<file path="src/rtl/alarm_controller.sv">
// Intruder alarm sequencer: exit/entry delays, instant zones, timed siren and
// sticky zone capture. All timing advances on the one-cycle tick strobe.
module alarm_controller #(
    parameter int unsigned EXIT_DLY   = 10,
    parameter int unsigned ENTRY_DLY  = 8,
    parameter int unsigned SIREN_TIME = 20
) (
    input  logic       clk,
    input  logic       reset_n,
    input  logic       tick,
    input  logic [4:0] opening,
    input  logic       arm_req,
    input  logic       disarm_req,
    output logic [2:0] state,
    output logic [4:0] alarm_zones,
    output logic       siren,
    output logic [3:0] countdown,
    output logic       arm_fail
);

    typedef enum logic [2:0] {
        ST_DISARMED = 3'd0,
        ST_EXIT     = 3'd1,
        ST_ARMED    = 3'd2,
        ST_ENTRY    = 3'd3,
        ST_ALARM    = 3'd4
    } state_e;

    localparam logic [7:0] EXIT_LD  = 8'(EXIT_DLY);
    localparam logic [7:0] ENTRY_LD = 8'(ENTRY_DLY);
    localparam logic [7:0] SIREN_LD = 8'(SIREN_TIME);

    state_e     state_q, state_d;
    logic [7:0] cnt_q, cnt_d;
    logic [4:0] zones_q, zones_d;
    logic       arm_fail_q, arm_fail_d;

    // NOTE: every register, including the sticky zone record, is in the async
    // reset so that reset silences the siren without needing a clock edge.
    always_ff @(posedge clk or negedge reset_n) begin
        if (!reset_n) begin
            state_q    <= ST_DISARMED;
            cnt_q      <= 8'd0;
            zones_q    <= 5'd0;
            arm_fail_q <= 1'b0;
        end else begin
            // NOTE: non-blocking so all state registers update from the same
            // pre-edge values.
            state_q    <= state_d;
            cnt_q      <= cnt_d;
            zones_q    <= zones_d;
            arm_fail_q <= arm_fail_d;
        end
    end

    always_comb begin
        // NOTE: defaults first keep every path assigned, so no latches infer.
        state_d    = state_q;
        cnt_d      = cnt_q;
        zones_d    = zones_q;
        arm_fail_d = 1'b0;

        if (state_q == ST_DISARMED) begin
            // A disarm in DISARMED outranks a coincident arm and does nothing.
            if (arm_req && !disarm_req) begin
                if (opening == 5'd0) begin
                    state_d = ST_EXIT;
                    cnt_d   = EXIT_LD;
                    zones_d = 5'd0;
                end else begin
                    arm_fail_d = 1'b1;
                end
            end
        end else if (disarm_req) begin
            state_d = ST_DISARMED;
            cnt_d   = 8'd0;
        end else begin
            unique case (state_q)
                ST_EXIT: begin
                    if (tick) begin
                        if (cnt_q <= 8'd1) begin
                            state_d = ST_ARMED;
                            cnt_d   = 8'd0;
                        end else begin
                            cnt_d = cnt_q - 8'd1;
                        end
                    end
                end
                ST_ARMED: begin
                    if (opening[4:1] != 4'd0) begin
                        state_d = ST_ALARM;
                        cnt_d   = SIREN_LD;
                        zones_d = zones_q | opening;
                    end else if (opening[0]) begin
                        state_d    = ST_ENTRY;
                        cnt_d      = ENTRY_LD;
                        zones_d[0] = 1'b1;
                    end
                end
                ST_ENTRY: begin
                    if (opening[4:1] != 4'd0) begin
                        state_d = ST_ALARM;
                        cnt_d   = SIREN_LD;
                        zones_d = zones_q | {opening[4:1], 1'b0};
                    end else if (tick) begin
                        if (cnt_q <= 8'd1) begin
                            state_d = ST_ALARM;
                            cnt_d   = SIREN_LD;
                        end else begin
                            cnt_d = cnt_q - 8'd1;
                        end
                    end
                end
                ST_ALARM: begin
                    zones_d = zones_q | opening;
                    if (tick && cnt_q != 8'd0) begin
                        cnt_d = cnt_q - 8'd1;
                    end
                end
                default: begin
                    state_d = ST_DISARMED;
                    cnt_d   = 8'd0;
                end
            endcase
        end
    end

    assign state       = state_q;
    assign alarm_zones = zones_q;
    assign arm_fail    = arm_fail_q;
    assign siren       = (state_q == ST_ALARM) && (cnt_q != 8'd0);

    always_comb begin
        countdown = 4'd0;
        if (state_q == ST_EXIT || state_q == ST_ENTRY || state_q == ST_ALARM) begin
            countdown = (cnt_q > 8'd15) ? 4'd15 : cnt_q[3:0];
        end
    end

endmodule

</file>
<file path="config.mk">
export PLATFORM = asap7
export DESIGN_NAME = alarm_controller
export DESIGN_NICKNAME = d
export VERILOG_FILES = /design/src/rtl/alarm_controller.sv
export SDC_FILE = /design/constraint.sdc
export NUM_CORES = 1
export LEC_CHECK = 0
export ABC_AREA = 0
export BUFFER_PORTS_ARGS = -buffer_cell BUFx2_ASAP7_75t_R
export CORE_ASPECT_RATIO = 0.5
export CORE_MARGIN = 1
export CORE_UTILIZATION = 23
export CORNER = TC
export CTS_CLUSTER_DIAMETER = 10
export CTS_CLUSTER_SIZE = 25
export DETAILED_ROUTE_END_ITERATION = 8
export SLEW_MARGIN = 20
export SYNTH_ARGS = -nofsm -noshare
export SYNTH_HDL_FRONTEND = slang
export SYNTH_SLANG_ARGS = --single-unit
</file>
<file path="constraint.sdc">
# times in ps, capacitances in fF
create_clock -name clk -period 640 [get_ports clk]
set_input_delay 64 -clock clk [delete_from_list [all_inputs] [get_ports clk]]
set_output_delay 64 -clock clk [all_outputs]
set_load 5 [all_outputs]
</file>
<file path="asap7_excerpts/config.mk">
# Some lines of asap7/config.mk
# The design's config.mk overrides what is set with ?=.
export DONT_USE_CELLS          = *x1p*_ASAP7* *xp*_ASAP7*
export DONT_USE_CELLS          += SDF* ICG*
export MIN_ROUTING_LAYER       ?= M2
export MIN_CLK_ROUTING_LAYER   ?= M4
export MAX_ROUTING_LAYER       ?= M7
</file>
<file path="asap7_excerpts/tech.lef">
# Some lines of asap7/lef/asap7_tech_1x_201209.lef
LAYER M1
  TYPE ROUTING ;
  DIRECTION VERTICAL ;
  PITCH 0.036 ;
  WIDTH 0.018 ;
END M1
LAYER M2
  TYPE ROUTING ;
  DIRECTION HORIZONTAL ;
  WIDTH 0.018 ;
  PITCH 0.045 0.036 ;
END M2
LAYER M3
  TYPE ROUTING ;
  DIRECTION VERTICAL ;
  PITCH 0.036 ;
  WIDTH 0.018 ;
END M3
LAYER M4
  TYPE ROUTING ;
  DIRECTION HORIZONTAL ;
  PITCH 0.048 ;
  WIDTH 0.024 ;
END M4
LAYER M5
  TYPE ROUTING ;
  DIRECTION VERTICAL ;
  PITCH 0.048 ;
  WIDTH 0.024 ;
END M5
LAYER M6
  TYPE ROUTING ;
  DIRECTION HORIZONTAL ;
  PITCH 0.064 ;
  WIDTH 0.032 ;
END M6
LAYER M7
  TYPE ROUTING ;
  DIRECTION VERTICAL ;
  PITCH 0.064 ;
  WIDTH 0.032 ;
  TYPE ROUTING ;
  DIRECTION VERTICAL ;
END M7
# Some lines of asap7/lef/asap7sc7p5t_28_R_1x_220121a.lef
SITE asap7sc7p5t
  CLASS CORE ;
  SIZE 0.054 BY 0.270 ;
END asap7sc7p5t
</file>
<file path="asap7_excerpts/setRC.tcl">
# Some lines of asap7/setRC.tcl
# Resistance in kohm and capacitance in fF, per um of wire. Final timing uses extracted values instead.
set_layer_rc -layer M2 -resistance 4.62311E-02 -capacitance 1.84542E-01
set_layer_rc -layer M3 -resistance 3.63251E-02 -capacitance 1.53955E-01
set_layer_rc -layer M4 -resistance 2.03083E-02 -capacitance 1.89434E-01
set_layer_rc -layer M5 -resistance 1.93005E-02 -capacitance 1.71593E-01
set_layer_rc -layer M6 -resistance 1.18619E-02 -capacitance 1.76146E-01
set_layer_rc -layer M7 -resistance 1.25311E-02 -capacitance 1.47030E-01
set_wire_rc -signal -resistance 3.23151E-02 -capacitance 1.73323E-01
set_wire_rc -clock -resistance 5.13971E-02 -capacitance 1.44549E-01
</file>
<file path="asap7_excerpts/cells.lib">
/* Parts of the Liberty data used for synthesis and timing (excerpt, values as in the source).
   Cells: for some kinds of gate, the type with the most instances after synthesis of the first run.
   Some cells of the worst setup path after layout of the first run are included. Delay tables are
   given for some arcs of that path, cut to the rows and columns near its slews and loads. Of an
   arc's conditions, only those that set its delay on the path are kept. All files have the units
   and conditions of the first. Other cells, attributes and tables are omitted. */
/* asap7/lib/NLDM/asap7sc7p5t_AO_RVT_TT_nldm_211120.lib.gz */
library (asap7sc7p5t_AO_RVT_TT_nldm_211120) {
  delay_model : table_lookup;
  capacitive_load_unit (1,ff);
  leakage_power_unit : "1pW";
  time_unit : "1ps";
  voltage_unit : "1V";
  nom_temperature : 25;
  nom_voltage : 0.7;
  operating_conditions (PVT_0P7V_25C) {
    process : 1;
    temperature : 25;
    voltage : 0.7;
  }
  lu_table_template (delay_template_7x7_x1) {
    variable_1 : input_net_transition;
    variable_2 : total_output_net_capacitance;
  }
  cell (AO21x1_ASAP7_75t_R) {
    area : 0.08748;
    leakage_power () {
      value : 121.333;
    }
    pin (Y) {
      direction : output;
      function : "(A1 * A2) + (B)";
    }
    pin (A1) {
      direction : input;
      capacitance : 0.556025;
    }
    pin (A2) {
      direction : input;
      capacitance : 0.57002;
    }
    pin (B) {
      direction : input;
      capacitance : 0.570737;
    }
  }
  cell (AOI21x1_ASAP7_75t_R) {
    area : 0.11664;
    pin (Y) {
      direction : output;
      function : "(!A1 * !B) + (!A2 * !B)";
      timing () {
        related_pin : "B";
        timing_sense : negative_unate;
        timing_type : combinational;
        when : "(A1 * !A2)";
        cell_fall (delay_template_7x7_x1) {
          index_1 ("40, 80, 160");
          index_2 ("0.36, 0.72, 1.44, 2.88");
          values ( \
            "12.1319, 14.1958, 17.6991, 23.159", \
            "15.9794, 18.7919, 23.5678, 31.1132", \
            "21.3126, 25.0905, 31.4873, 41.7535" \
          );
        }
      }
    }
    pin (A1) {
      direction : input;
      capacitance : 1.11252;
    }
    pin (A2) {
      direction : input;
      capacitance : 0.963289;
    }
    pin (B) {
      direction : input;
      capacitance : 1.13437;
    }
  }
}
/* asap7/lib/NLDM/asap7sc7p5t_INVBUF_RVT_TT_nldm_220122.lib.gz */
library (asap7sc7p5t_INVBUF_RVT_TT_nldm_211120) {
  lu_table_template (delay_template_7x7_x1) {
    variable_1 : input_net_transition;
    variable_2 : total_output_net_capacitance;
  }
  cell (BUFx2_ASAP7_75t_R) {
    area : 0.0729;
    pin (Y) {
      direction : output;
      function : "A";
      timing () {
        related_pin : "A";
        timing_sense : positive_unate;
        timing_type : combinational;
        cell_fall (delay_template_7x7_x1) {
          index_1 ("20, 40");
          index_2 ("2.88, 5.76");
          values ( \
            "26.8191, 32.0155", \
            "33.4216, 38.7057" \
          );
        }
      }
    }
    pin (A) {
      direction : input;
      capacitance : 0.534279;
    }
  }
  cell (INVx1_ASAP7_75t_R) {
    area : 0.04374;
    leakage_power () {
      value : 51.1588;
    }
    pin (Y) {
      direction : output;
      function : "!A";
    }
    pin (A) {
      direction : input;
      capacitance : 0.619928;
    }
  }
}
/* asap7/lib/NLDM/asap7sc7p5t_SEQ_RVT_TT_nldm_220123.lib */
library (asap7sc7p5t_SEQ_RVT_TT_nldm_220123) {
  lu_table_template (delay_template_7x7) {
    variable_1 : input_net_transition;
    variable_2 : total_output_net_capacitance;
  }
  cell (DFFASRHQNx1_ASAP7_75t_R) {
    area : 0.37908;
    leakage_power () {
      value : 288.555;
    }
    pin (QN) {
      direction : output;
      function : "IQN";
      timing () {
        related_pin : "CLK";
        timing_sense : non_unate;
        timing_type : rising_edge;
        cell_fall (delay_template_7x7) {
          index_1 ("20, 40");
          index_2 ("5.76, 11.52");
          values ( \
            "85.7377, 107.359", \
            "91.4094, 113.046" \
          );
        }
      }
    }
    pin (CLK) {
      direction : input;
      capacitance : 0.462899;
    }
    pin (D) {
      direction : input;
      capacitance : 0.561679;
    }
    pin (RESETN) {
      direction : input;
      capacitance : 0.73979;
    }
    pin (SETN) {
      direction : input;
      capacitance : 1.07945;
    }
    ff (IQN,IQNN) {
      clear : "!SETN";
      clocked_on : "CLK";
      next_state : "!D";
      preset : "!RESETN";
    }
  }
}
/* asap7/lib/NLDM/asap7sc7p5t_SIMPLE_RVT_TT_nldm_211120.lib.gz */
library (asap7sc7p5t_SIMPLE_RVT_TT_nldm_211120) {
  lu_table_template (delay_template_7x7_x1) {
    variable_1 : input_net_transition;
    variable_2 : total_output_net_capacitance;
  }
  cell (AND2x2_ASAP7_75t_R) {
    area : 0.08748;
    leakage_power () {
      value : 149.786;
    }
    pin (Y) {
      direction : output;
      function : "(A * B)";
      timing () {
        related_pin : "B";
        timing_sense : positive_unate;
        timing_type : combinational;
        cell_fall (delay_template_7x7_x1) {
          index_1 ("10, 20");
          index_2 ("2.88, 5.76, 11.52");
          values ( \
            "23.8095, 29.1045, 38.8141", \
            "27.4639, 32.7735, 42.4365" \
          );
        }
      }
    }
    pin (A) {
      direction : input;
      capacitance : 0.483326;
    }
    pin (B) {
      direction : input;
      capacitance : 0.526322;
    }
  }
  cell (NAND2x1_ASAP7_75t_R) {
    area : 0.08748;
    leakage_power () {
      value : 91.2355;
    }
    pin (Y) {
      direction : output;
      function : "(!A) + (!B)";
    }
    pin (A) {
      direction : input;
      capacitance : 0.990183;
    }
    pin (B) {
      direction : input;
      capacitance : 0.990331;
    }
  }
}
</file>
; After elaboration in Yosys (flattened, before gate mapping)
; Index checks and enable logic that the tools add are counted.
; W data, S select, Z words.
[classes]
add_sub_neg = 1
multipliers = 0
n_div = 0
n_lt_le_gt_ge = 2
n_eq_ne = 17
shift = 0
n_mux = 39
bitwise = 2
reduce_logical = 15
[ops]
columns = operator, count
row1 = $mux W8, 12
row2 = $mux W3, 11
row3 = $pmux W8 S4, 1
row4 = $mux W5, 5
row5 = $reduce_and A6 Y1, 3
row6 = $ne A4 B4 Y1 const B, 4
row7 = $ne A5 B5 Y1 const B, 3
row8 = $pmux W5 S3, 1
row9 = $mux W4, 3
row10 = $pmux W3 S4, 1
row11 = $or A5 B5 Y5, 2
row12 = $ne A3 B3 Y1 const B, 3
row13 = $gt A8 B4 Y1 const B, 1
row14 = $le A8 B1 Y1 const B, 1
row15 = $reduce_and A8 Y1, 1
row16 = $reduce_bool A4 Y1, 2
row17 = $reduce_bool A8 Y1, 1
row18 = $sub A8 B1 Y8 const B, 1
row19 = $eq A3 B2 Y1 const B, 2
row20 = $ne A2 B1 Y1 const B, 3
row21 = $logic_not A5 Y1, 1
row22 = $mux W1, 5
row23 = $eq A3 B1 Y1 const B, 1
row24 = $eq A3 B3 Y1 const B, 1
row25 = 4 further kinds, 7
[totals]
register_bits = 17
latchBits = 0
ram_bits = 0
romBits = 0
output_inout_bits = 14
wordCells = 81
memories = 0

; Longest topological paths before layout
; Gate-level depths: netlist of the first run.
[logic_depth]
ltp_word = 7
ltp_mapped = 9
depth_no_buf = 6

; Least setup slack after synthesis of the first run
; No wires, ideal clock.
[synth_timing]
kind = input -> register
from = input opening[4]
to = register cnt_q[1]
setup_time_ps = 18.8
t_arrival_ps = 272.9
required_time_ps = 621.2
slack_ps = 348.3
path_stages = 8
cell_sequence = OR4x1 -> OR2x2 -> OA33x2 -> AND3x2 -> BUFx6f -> BUFx12f -> OAI21x1 -> AO22x2
[synth_between]
elab_chain_cells = 5
word_cells_on_any_way = 11
cone_classes = 3 x eq/ne / 5 x mux / 3 x reduce/logical
[synth_rtl]
columns = element, line
row1 = start: declaration, 11  ; input logic [4:0] opening,
row2 = $reduce_bool A4 Y1, "90, 101"
row3 = "$mux W8, on equally long branches", "101, 90"
row4 = $pmux W8 S4, 78  ; unique case (state_q)
row5 = $mux W8, 74  ; end else if (disarm_req) begin
row6 = $mux W8, 63  ; if (state_q == ST_DISARMED) begin
row7 = end signal: assignment, 50  ; cnt_q <= cnt_d;
row8 = end: declaration, 34  ; logic [7:0] cnt_q, cnt_d;
; Several ways; a longest one is shown, not always the timed one.
; A chain may end at the register's enable or synchronous reset.

; Final worst setup path of the first run
[layout_timing]
from = register state_q[0] (netlist: state[0])
to = output countdown[0]
[layout_between]
elab_chain_cells = 4
word_cells_on_any_way = 6
cone_classes = 3 x eq/ne / 1 x mux / 2 x reduce/logical
[layout_rtl]
columns = element, line
row1 = start: declaration, 33  ; state_e state_q, state_d;
row2 = start signal: assignment, 49  ; state_q <= state_d;
row3 = $eq A3 B1 Y1 or $eq A3 B2 Y1 (tied branches), 135  ; if (state_q == ST_EXIT || state_q == ST_ENTRY || state_q == ST_ALARM) begin
row4 = $logic_or A1 B1 Y1, 135
row5 = $logic_or A1 B1 Y1 *, 135
row6 = $mux W4 *, 135
row7 = end: declaration, 17  ; output logic [3:0] countdown,
; Mark *: on every way between the ends. The rest lies on a longest branch, timed or not.

; Cells and area after synthesis of the first run, for the excerpt's cell types
[synth_cell_usage]
columns = cell_type, count, total_area_um2
row1 = DFFASRHQNx1, 17, 6.444
row2 = INVx1, 16, 0.700
row3 = AND2x2, 11, 0.962
row4 = AO21x1, 10, 0.875
row5 = AOI21x1, 7, 0.816
row6 = NAND2x1, 7, 0.612
row7 = BUFx2, 1, 0.073
row8 = types not in the excerpt (26), 64, 7.057
row9 = total, 133, 17.540

; Cell delays on the worst setup path of the routed design of the first run
; Extracted parasitics: loads include the wires, and delays are computed at the effective capacitance, not at the whole load.
[layout_path_start]
kind = register -> output
launch_clock_arrival_ps = 51.0
[layout_arcs]
columns = cell_type, pins, edge_in_out, input_wire_delay_ps, input_slew_ps, fanout, output_load_fF, arc_delay_ps, out_arrival_ps
row1 = DFFASRHQNx1, CLK -> QN, rise -> fall, 0.0, 20.6, 8, 7.38, 91.7, 142.7
row2 = AND2x2, A -> Y, fall -> fall, 0.5, 69.3, 3, 1.77, 40.1, 183.4
row3 = AND2x2, B -> Y, fall -> fall, 0.1, 13.1, 5, 3.97, 26.8, 210.3
row4 = AOI21x1, B -> Y, fall -> rise, 0.4, 19.3, 4, 5.16, 31.9, 242.6
row5 = AOI21x1, B -> Y, rise -> fall, 0.5, 59.5, 1, 0.89, 17.4, 260.4
row6 = BUFx2, A -> Y, fall -> fall, 0.1, 23.0, 1, 5.18, 31.7, 292.1
[layout_capture]
t_arrival_ps = 292.7
required_time_ps = 576.0
slack_ps = 283.3

==> flow_metrics.tcl, run 1 <==
set metrics [dict create \
    die_area_um2 117.3 \
    setup_violations 0 \
    ys_seq_area_share_pct 36.74 \
    drive_gt1_share_pct 34.52 \
    antennaDiodeCount 0 \
    rsz0062_at_grt "no" \
    htreeDepth 1 \
    grt_overflow 0 \
    post_dp_cell_area_um2 20.22 \
    period_minus_slack_ps 356.7 \
    syn_avg_cell_area_um2 0.1319 \
    clock_skew_ps 2.478 \
    path_buf_inv 1 \
    grt_max_degree 18 \
    crit_fanout 8 \
    portBuffers 23 \
    start_kind "register" \
    max_freq_ghz 2.804 \
    clk_latency_ps 51 \
    post-route-drc-count 0 \
    cap_violations 0 \
    vias 1369 \
    drt_wl_total_um 362 \
    crit_type "reg -> out" \
    syn_inst 133 \
    synth-seq-cells 17 \
    initial_core_util_pct 23.98 \
    powerDensity_nw_per_um2 11560 \
    area_delta_synth_final_pct 18.20 \
    cts_buffer_depth 2 \
    dpl.hpwl_um 282 \
    postLayoutCellArea_um2 20.73 \
    wl_per_cell_um 1.708 \
    ctsResizeCount 0 \
    crit_chain "AND2x2, AND2x2, AOI21x1, AOI21x1, BUFx2" \
    worstPathArrival_ps 293 \
    tightest_slew_ps 79.79 \
    cts_buffers 3 \
    die_h_um 8.175 \
    cts_tree "built" \
    synthDistinctLibCells 33 \
    critPathSlowestCell "DFFASRHQNx1" \
    netlist_area_um2 17.54 \
    final_max_slew_viol_count 0 \
    yosys_warnings 1 \
    fin_crit_sh_pct 55.73 \
    firstDrtPassIters 4 \
    die_x_um 14.35 \
    status "complete, no violations" \
    clk_pin_slew_ps 21 \
    drt_iter0_drc 23 \
    cp-end-kind "output pin" \
    clock_sinks 17 \
    row_count 22 \
    crit_required_ps 576 \
    post_drt_via_cell_ratio 6.458 \
    cp_top_family "flip-flops" \
    pin_count 24 \
    root_buffer "BUFx4" \
    grt_usage_pct 3.760 \
    hold_viol_final 0 \
    core-area_um2 73.13 \
    tns_ps 0 \
    ant_nets 0 \
    relSlewSlack_pct 75.06 \
    place.gp.congestion 0.5659 \
    dp_slack_ps 312.3 \
    grt_pass1_vias 1256 \
    grt_pass1_wl_um 581 \
    hold_path.class "in -> async" \
    irDropWorstVdd_mv 2.179 \
    fill_cells 342 \
    nNetsFinal 179 \
    cts_setup_buffers 0 \
    whs_ps 18.12 \
    postCtsHoldBufs 0 \
    finalPower_mw 0.2397 \
    worst_path_largest_cell_delay_ps 92 \
    leakagePower_nw 14.21 \
    fin_ws_ps 283.3 \
]
[worst paths after layout]
path	from	end	slack, ps	cells past startpoint
worst min-delay path	reset_n	state[1]	18	1
worst min register to register	cnt_q[7]	cnt_q[7]	56	1
worst max-delay path	state[0]	countdown[0]	283	5
max in group asynchronous	reset_n	cnt_q[1]	600	1
min in group clk	arm_req	arm_fail	31	2
worst max register to register	state[2]	cnt_q[0]	322	6
[registers in the layout, summed over array words and instances, names as in the netlist]
signal       flops
state            3
alarm_zones      5
arm_fail         1
cnt_q            8
[metal layers]
metal  wire length, µm  GRT usage [%]  vias to the layer above
M5                  20          1.531                        0
M1                   -              -                      519
M7                   0              0                        -
M3                 173          7.454                       90
M4                  25          1.101                       23
M6                   0              0                        0
M2                 142          8.240                      737
[cells by family (layout without fill, tap and decap cells)]
group / after synthesis / after routing / synth area share, %
AND/OR/NAND/NOR: 45 / 45 / 23.86
AO/OA/AOI/OAI: 42 / 42 / 28.26
flip-flops: 17 / 17 / 36.74
buffers and inverters: 28 / 47 / 10.89
other: 1 / 17 / 0.2494
[cells in the mapped netlist]
cell         instances  area share (%)
INVx2                4             1.3
OR4x1                2             1.2
OAI22x1              1            0.83
BUFx3                4             2.0
DFFASRHQNx1         17              37
OA211x2              1            0.67
BUFx2                1            0.42
AOI211x1             1             1.0
OR3x1                4             2.0
NAND2x1              7             3.5
OR5x1                2             1.3
AOI21x1              7             4.7
OAI21x1              6             4.0
OA21x2               5             2.9
INVx1               16             4.0
OA31x2               1             1.2
AND4x1               5             2.9
TIEHIx1              1            0.25
AO32x1               4             2.7
AO21x1              10             5.0
BUFx12f              1             1.5
AND3x1               7             3.5
AO22x2               2             1.7
AOI221x1             1             1.2
OA22x2               1            0.83
AND3x2               2             1.2
BUFx6f               2             1.7
NAND2x2              1            0.83
AND2x2              11             5.5
NOR2x1               2             1.0
AO221x1              1            0.83
OA33x2               1            0.83
OR2x2                2             1.0
[stage by stage]
stage,util (%),cells
finish,28.35,212
global route,28.35,212
CTS,28.35,212
detailed placement,27.65,208
global placement,27.65,208
floorplan,-,149
[final cells by class]
| type | instances | area, µm² | area share (%) |
|---|---|---|---|
| Clock buffer | 4 | 0.5103 | 2.461 |
| Inverter | 20 | 0.9331 | 4.501 |
| Multi-Input combinational cell | 87 | 9.142 | 44.09 |
| Sequential cell | 17 | 6.444 | 31.08 |
| Tap cell | 44 | 1.283 | 6.188 |
| Tie cell | 17 | 0.7436 | 3.586 |
| Timing Repair Buffer | 23 | 1.677 | 8.087 |
[cell usage in the layout (no fill, tap or decap), types with 2 or more instances in the layout]
master / n
BUFx2: 23
DFFASRHQNx1: 17
TIEHIx1: 17
INVx1: 16
AND2x2: 11
AO21x1: 10
AOI21x1: 7
NAND2x1: 7
AND3x1: 7
OAI21x1: 6
AND4x1: 5
OA21x2: 5
INVx2: 4
OR3x1: 4
AO32x1: 4
BUFx4: 3
OR5x1: 2
OR4x1: 2
OR2x2: 2
AND3x2: 2
NOR2x1: 2
AO22x2: 2
[power breakdown]
part	switching, mW	internal (mW)
clock	0.0103	0.0150
combinational	0.0898	0.0650
sequential	0.0170	0.0425
total	0.117	0.122
No activity file was read; power rests on OpenSTA's default activity.
==> inputs of run 2 (changes only) <==
clock period = 325 ps   (was 640 ps; I/O delays follow)
==> flow_metrics.tcl, run 2 (synthesis results as in run 1) <==
set metrics [dict create \
    status "complete, no violations" \
    cap_violations 0 \
    crit_type "reg -> out" \
    setup_violations 0 \
    grt_use_m4_pct 0.9006 \
    drt_wl_total_um 365 \
    postLayoutCellArea_um2 22.10 \
    nNetsFinal 195 \
    die_x_um 14.35 \
    final_common_cell "BUFx2" \
    max_freq_ghz 3.259 \
    ctsResizeCount 0 \
    clk_latency_ps 51 \
    most-common-layout-cells "BUFx2 (25), DFFASRHQNx1 (17), TIEHIx1 (17)" \
    clock_sinks 17 \
    row_count 22 \
    die_h_um 8.175 \
    ant_nets 0 \
    die_area_um2 117.3 \
    place.gp.congestion 0.5606 \
    root_buffer "BUFx4" \
    largest_register_ffs 8 \
    tns_ps 0 \
    drt_iter0_drc 6 \
    cts_buffer_depth 2 \
    cts_buffers 3 \
    core-area_um2 73.13 \
    area_delta_synth_final_pct 26.02 \
    grt_usage_pct 3.916 \
    crit_fanout 7 \
    dpl.hpwl_um 291.2 \
    hold_path.class "in -> async" \
    grt_max_degree 18 \
    m2_usage_pct 8.816 \
    pin_count 24 \
    grt_pass1_wl_um 601 \
    period_minus_slack_ps 306.8 \
    m3_usage_pct 7.723 \
    portBuffers 23 \
    irDropWorstVdd_mv 4.105 \
    multiInputGateArea_um2 9.142 \
    final_max_slew_viol_count 0 \
    tightest_slew_ps 80.36 \
    drive_gt1_share_pct 40.22 \
    firstDrtPassIters 2 \
    leakagePower_nw 16.02 \
    cts_tree "built" \
    post_dp_cell_area_um2 20.83 \
    vias 1425 \
    grt.busiest_layer "M2" \
    clk_pin_slew_ps 20 \
    post_drt_via_cell_ratio 6.250 \
    hold_viol_final 0 \
    powerDensity_nw_per_um2 23030 \
    top_register "cnt_q" \
    rsz0062_at_grt "no" \
    grt_pass1_vias 1304 \
    wl_per_cell_um 1.601 \
    whs_ps 0.7208 \
    regArea_um2 6.444 \
    relSlewSlack_pct 74.89 \
    post-route-drc-count 0 \
    worstPathArrival_ps 274 \
    crit_required_ps 293 \
    start_kind "register" \
    clock_skew_ps 2.452 \
    fin_crit_sh_pct 94.40 \
    cp-end-kind "output pin" \
    initial_core_util_pct 23.98 \
    antennaDiodeCount 0 \
    fill_cells 365 \
    grt_overflow 0 \
    htreeDepth 1 \
]
[run 2: cell types whose count changed in the layout (fill, tap and decap cells not counted)]
cell / change
BUFx2: +2
BUFx3: +14
[run 2: area by class of cell]
type / count / area share (%)
clock buffer: 4 / 2.309
timing repair buffer: 39 / 13.79
sequential: 17 / 29.16
tie: 17 / 3.364
multi-input combinational: 87 / 41.36
inverter: 20 / 4.222
tap: 44 / 5.805
[run 2: worst max-delay path: stages, from the launching register on]
cell	delay, ps
DFFASRHQNx1	81
AND2x2	36
AND2x2	27
AOI21x1	32
AOI21x1	15
BUFx2	30
[run 2: per-stage QoR]
stage	cells	util [%]	setup WS, ps	total power [mW]
floorplan	149	-	33.96	0.4089
global placement	215	28.49	30.34	0.4400
detailed placement	215	28.49	28.62	0.4419
CTS	221	29.39	5.104	0.4920
global route	228	30.22	7.271	0.5299
finish	228	30.22	18.20	0.5090
[run 2: where the power goes]
part | switching [mW] | internal [mW]
Combinational | 0.200 | 0.158
Sequential | 0.0172 | 0.0835
Clock | 0.0199 | 0.0295
Total | 0.238 | 0.271
[run 2: path summary, 6_finish.rpt]
check	startpoint	end	depth (start not counted)	slack, ps
worst max-delay path	state[0]	countdown[3]	5	18
worst min-delay path	reset_n	state[1]	2	0.7
worst max register to register	state[0]	cnt_q[2]	7	22
worst min register to register	cnt_q[7]	cnt_q[7]	1	57
max in group asynchronous	reset_n	alarm_zones[4]	2	301
min in group clk	arm_req	arm_fail	3	15
[run 2: repair_timing]
action | CTS | global route
endpoints found under the hold margin | 18 | 0
endpoints found under the setup margin | 0 | 4
hold buffers | 2 | 0
setup buffers | 0 | 7
[run 2: metal layers]
layer  routed length (µm)  part of all wire (%)
M7                      0                     0
M3                    177                    48
M4                     22                   6.0
M5                     20                   5.5
M2                    145                    40
M6                      0                     0
==> inputs of run 3 (changes only) <==
clock period = 375 ps   (was 325 ps; I/O delays follow)
==> flow_metrics.tcl, run 3 (synthesis results as in run 1) <==
set metrics [dict create \
    grt_pass1_vias 1293 \
    dp_slack_ps 64.77 \
    firstDrtPassIters 3 \
    clock_sinks 17 \
    max_freq_ghz 3.047 \
    cts_tree "built" \
    period_minus_slack_ps 328.2 \
    grt_overflow 0 \
    ant_nets 0 \
    irDropWorstVdd_mv 3.789 \
    whs_ps 3.783 \
    wl_m4_um 21 \
    die_x_um 14.35 \
    finalPower_mw 0.4111 \
    die_h_um 8.175 \
    place.gp.congestion 0.5296 \
    swShare_pct 48.74 \
    fin_crit_sh_pct 87.52 \
    fin_util_pct 28.57 \
    crit_required_ps 338 \
    crit_chain "AND2x2, AND2x2, AOI21x1, AOI21x1, BUFx2" \
    vias 1361 \
    final_max_slew_viol_count 0 \
    area_delta_synth_final_pct 19.12 \
    leakagePower_nw 14.41 \
    drt_iter0_drc 68 \
    rsz0062_at_grt "no" \
    initial_core_util_pct 23.98 \
    seqPwrFrac_pct 23.9 \
    top_register "cnt_q" \
    post_drt_via_cell_ratio 6.360 \
    highest_layer "M5" \
    power.internal_mw 0.2107 \
    grt_max_degree 18 \
    post_dp_cell_area_um2 20.31 \
    grt_usage_pct 3.832 \
    most-common-layout-cells "BUFx2 (24), DFFASRHQNx1 (17), TIEHIx1 (17)" \
    core-area_um2 73.13 \
    grt_pass1_wl_um 589 \
    relSlewSlack_pct 75.21 \
    status "complete, no violations" \
    p_sw_mw 0.2003 \
    final_common_cell "BUFx2" \
    m3_length_um 179 \
    row_count 22 \
    ctsResizeCount 0 \
    hold_path.class "in -> reg" \
    die_area_um2 117.3 \
    cts_buffers 3 \
    cts_buffer_depth 2 \
    largest_register_ffs 8 \
    critPathSlowestCell "DFFASRHQNx1" \
    dpl.hpwl_um 292.4 \
    antennaDiodeCount 0 \
    clkPwrFrac_pct 10.3 \
    postLayoutCellArea_um2 20.89 \
    clock_skew_ps 2.181 \
    crit_fanout 8 \
    hold_viol_final 0 \
    tightest_slew_ps 79.33 \
    fill_cells 348 \
    fin_ws_ps 46.78 \
    wl_per_cell_um 1.715 \
    root_buffer "BUFx4" \
    setup_violations 0 \
    powerDensity_nw_per_um2 19670 \
    start_kind "register" \
    crit_type "reg -> out" \
    worst_path_largest_cell_delay_ps 90 \
    instances_no_fill 214 \
    clk_latency_ps 51 \
    cp-end-kind "output pin" \
    worstPathArrival_ps 291 \
    htreeDepth 1 \
    post-route-drc-count 0 \
    dpl.cell_count 209 \
    cap_violations 0 \
    tns_ps 0 \
    m2_length_um 143 \
    combPwrFrac_pct 65.8 \
    portBuffers 23 \
    pin_count 24 \
    clk_pin_slew_ps 20 \
    drive_gt1_share_pct 35.29 \
    drt_wl_total_um 367 \
    nNetsFinal 181 \
]
-- run 3: cell count changes in the layout (fill, tap and decap cells not counted) --
cell | previous run | this run
BUFx3 | 14 | 1
BUFx2 | 25 | 24
-- run 3: final cells by class --
class | instances | area, µm² | share of cell area [%]
Multi-Input combinational cell | 87 | 9.142 | 43.75
Sequential cell | 17 | 6.444 | 30.84
Timing Repair Buffer | 25 | 1.837 | 8.793
Tap cell | 44 | 1.283 | 6.141
Inverter | 20 | 0.9331 | 4.466
Tie cell | 17 | 0.7436 | 3.559
Clock buffer | 4 | 0.5103 | 2.442
-- run 3: routing by layer --
layer | vias to the layer above | track usage [%]
M3 | 68 | 7.696
M5 | 0 | 1.823
M2 | 747 | 8.361
M7 | - | 0
M6 | 0 | 0
M1 | 523 | -
M4 | 23 | 0.8005
-- run 3: path summary, 6_finish.rpt --
path	start	endpoint	slack [ps]	cells past startpoint
hold reg to reg	cnt_q[7]	cnt_q[7]	55	1
min in group asynchronous	reset_n	cnt_q[5]	7	2
setup reg to reg	state[2]	cnt_q[0]	63	6
max in group asynchronous	reset_n	cnt_q[1]	346	2
hold / removal	arm_req	arm_fail	4	2
setup / recovery	state[0]	countdown[3]	47	5
-- run 3: power by group through the flow --
stage / clock [mW] / combinational [mW] / sequential [mW]
finish: 0.0424 / 0.270 / 0.0982
detailed placement: 0 / 0.271 / 0.0991
global route: 0.0445 / 0.281 / 0.0997
CTS: 0.0435 / 0.271 / 0.0980
floorplan: 0 / 0.268 / 0.0861
global placement: 0 / 0.268 / 0.0991
-- run 3: critical path: cells and delay by family, from the launching register on --
kind	cells	cell delay [ps]
AOI/OAI and AO/OA	2	50
buffers and inverters	1	31
DFF	1	90
and+or+nand+nor	2	66
-- run 3: repair_timing --
action | CTS | global route
hold buffers | 1 | 0
endpoints found under the hold margin | 17 | 0
setup buffers | 0 | 0
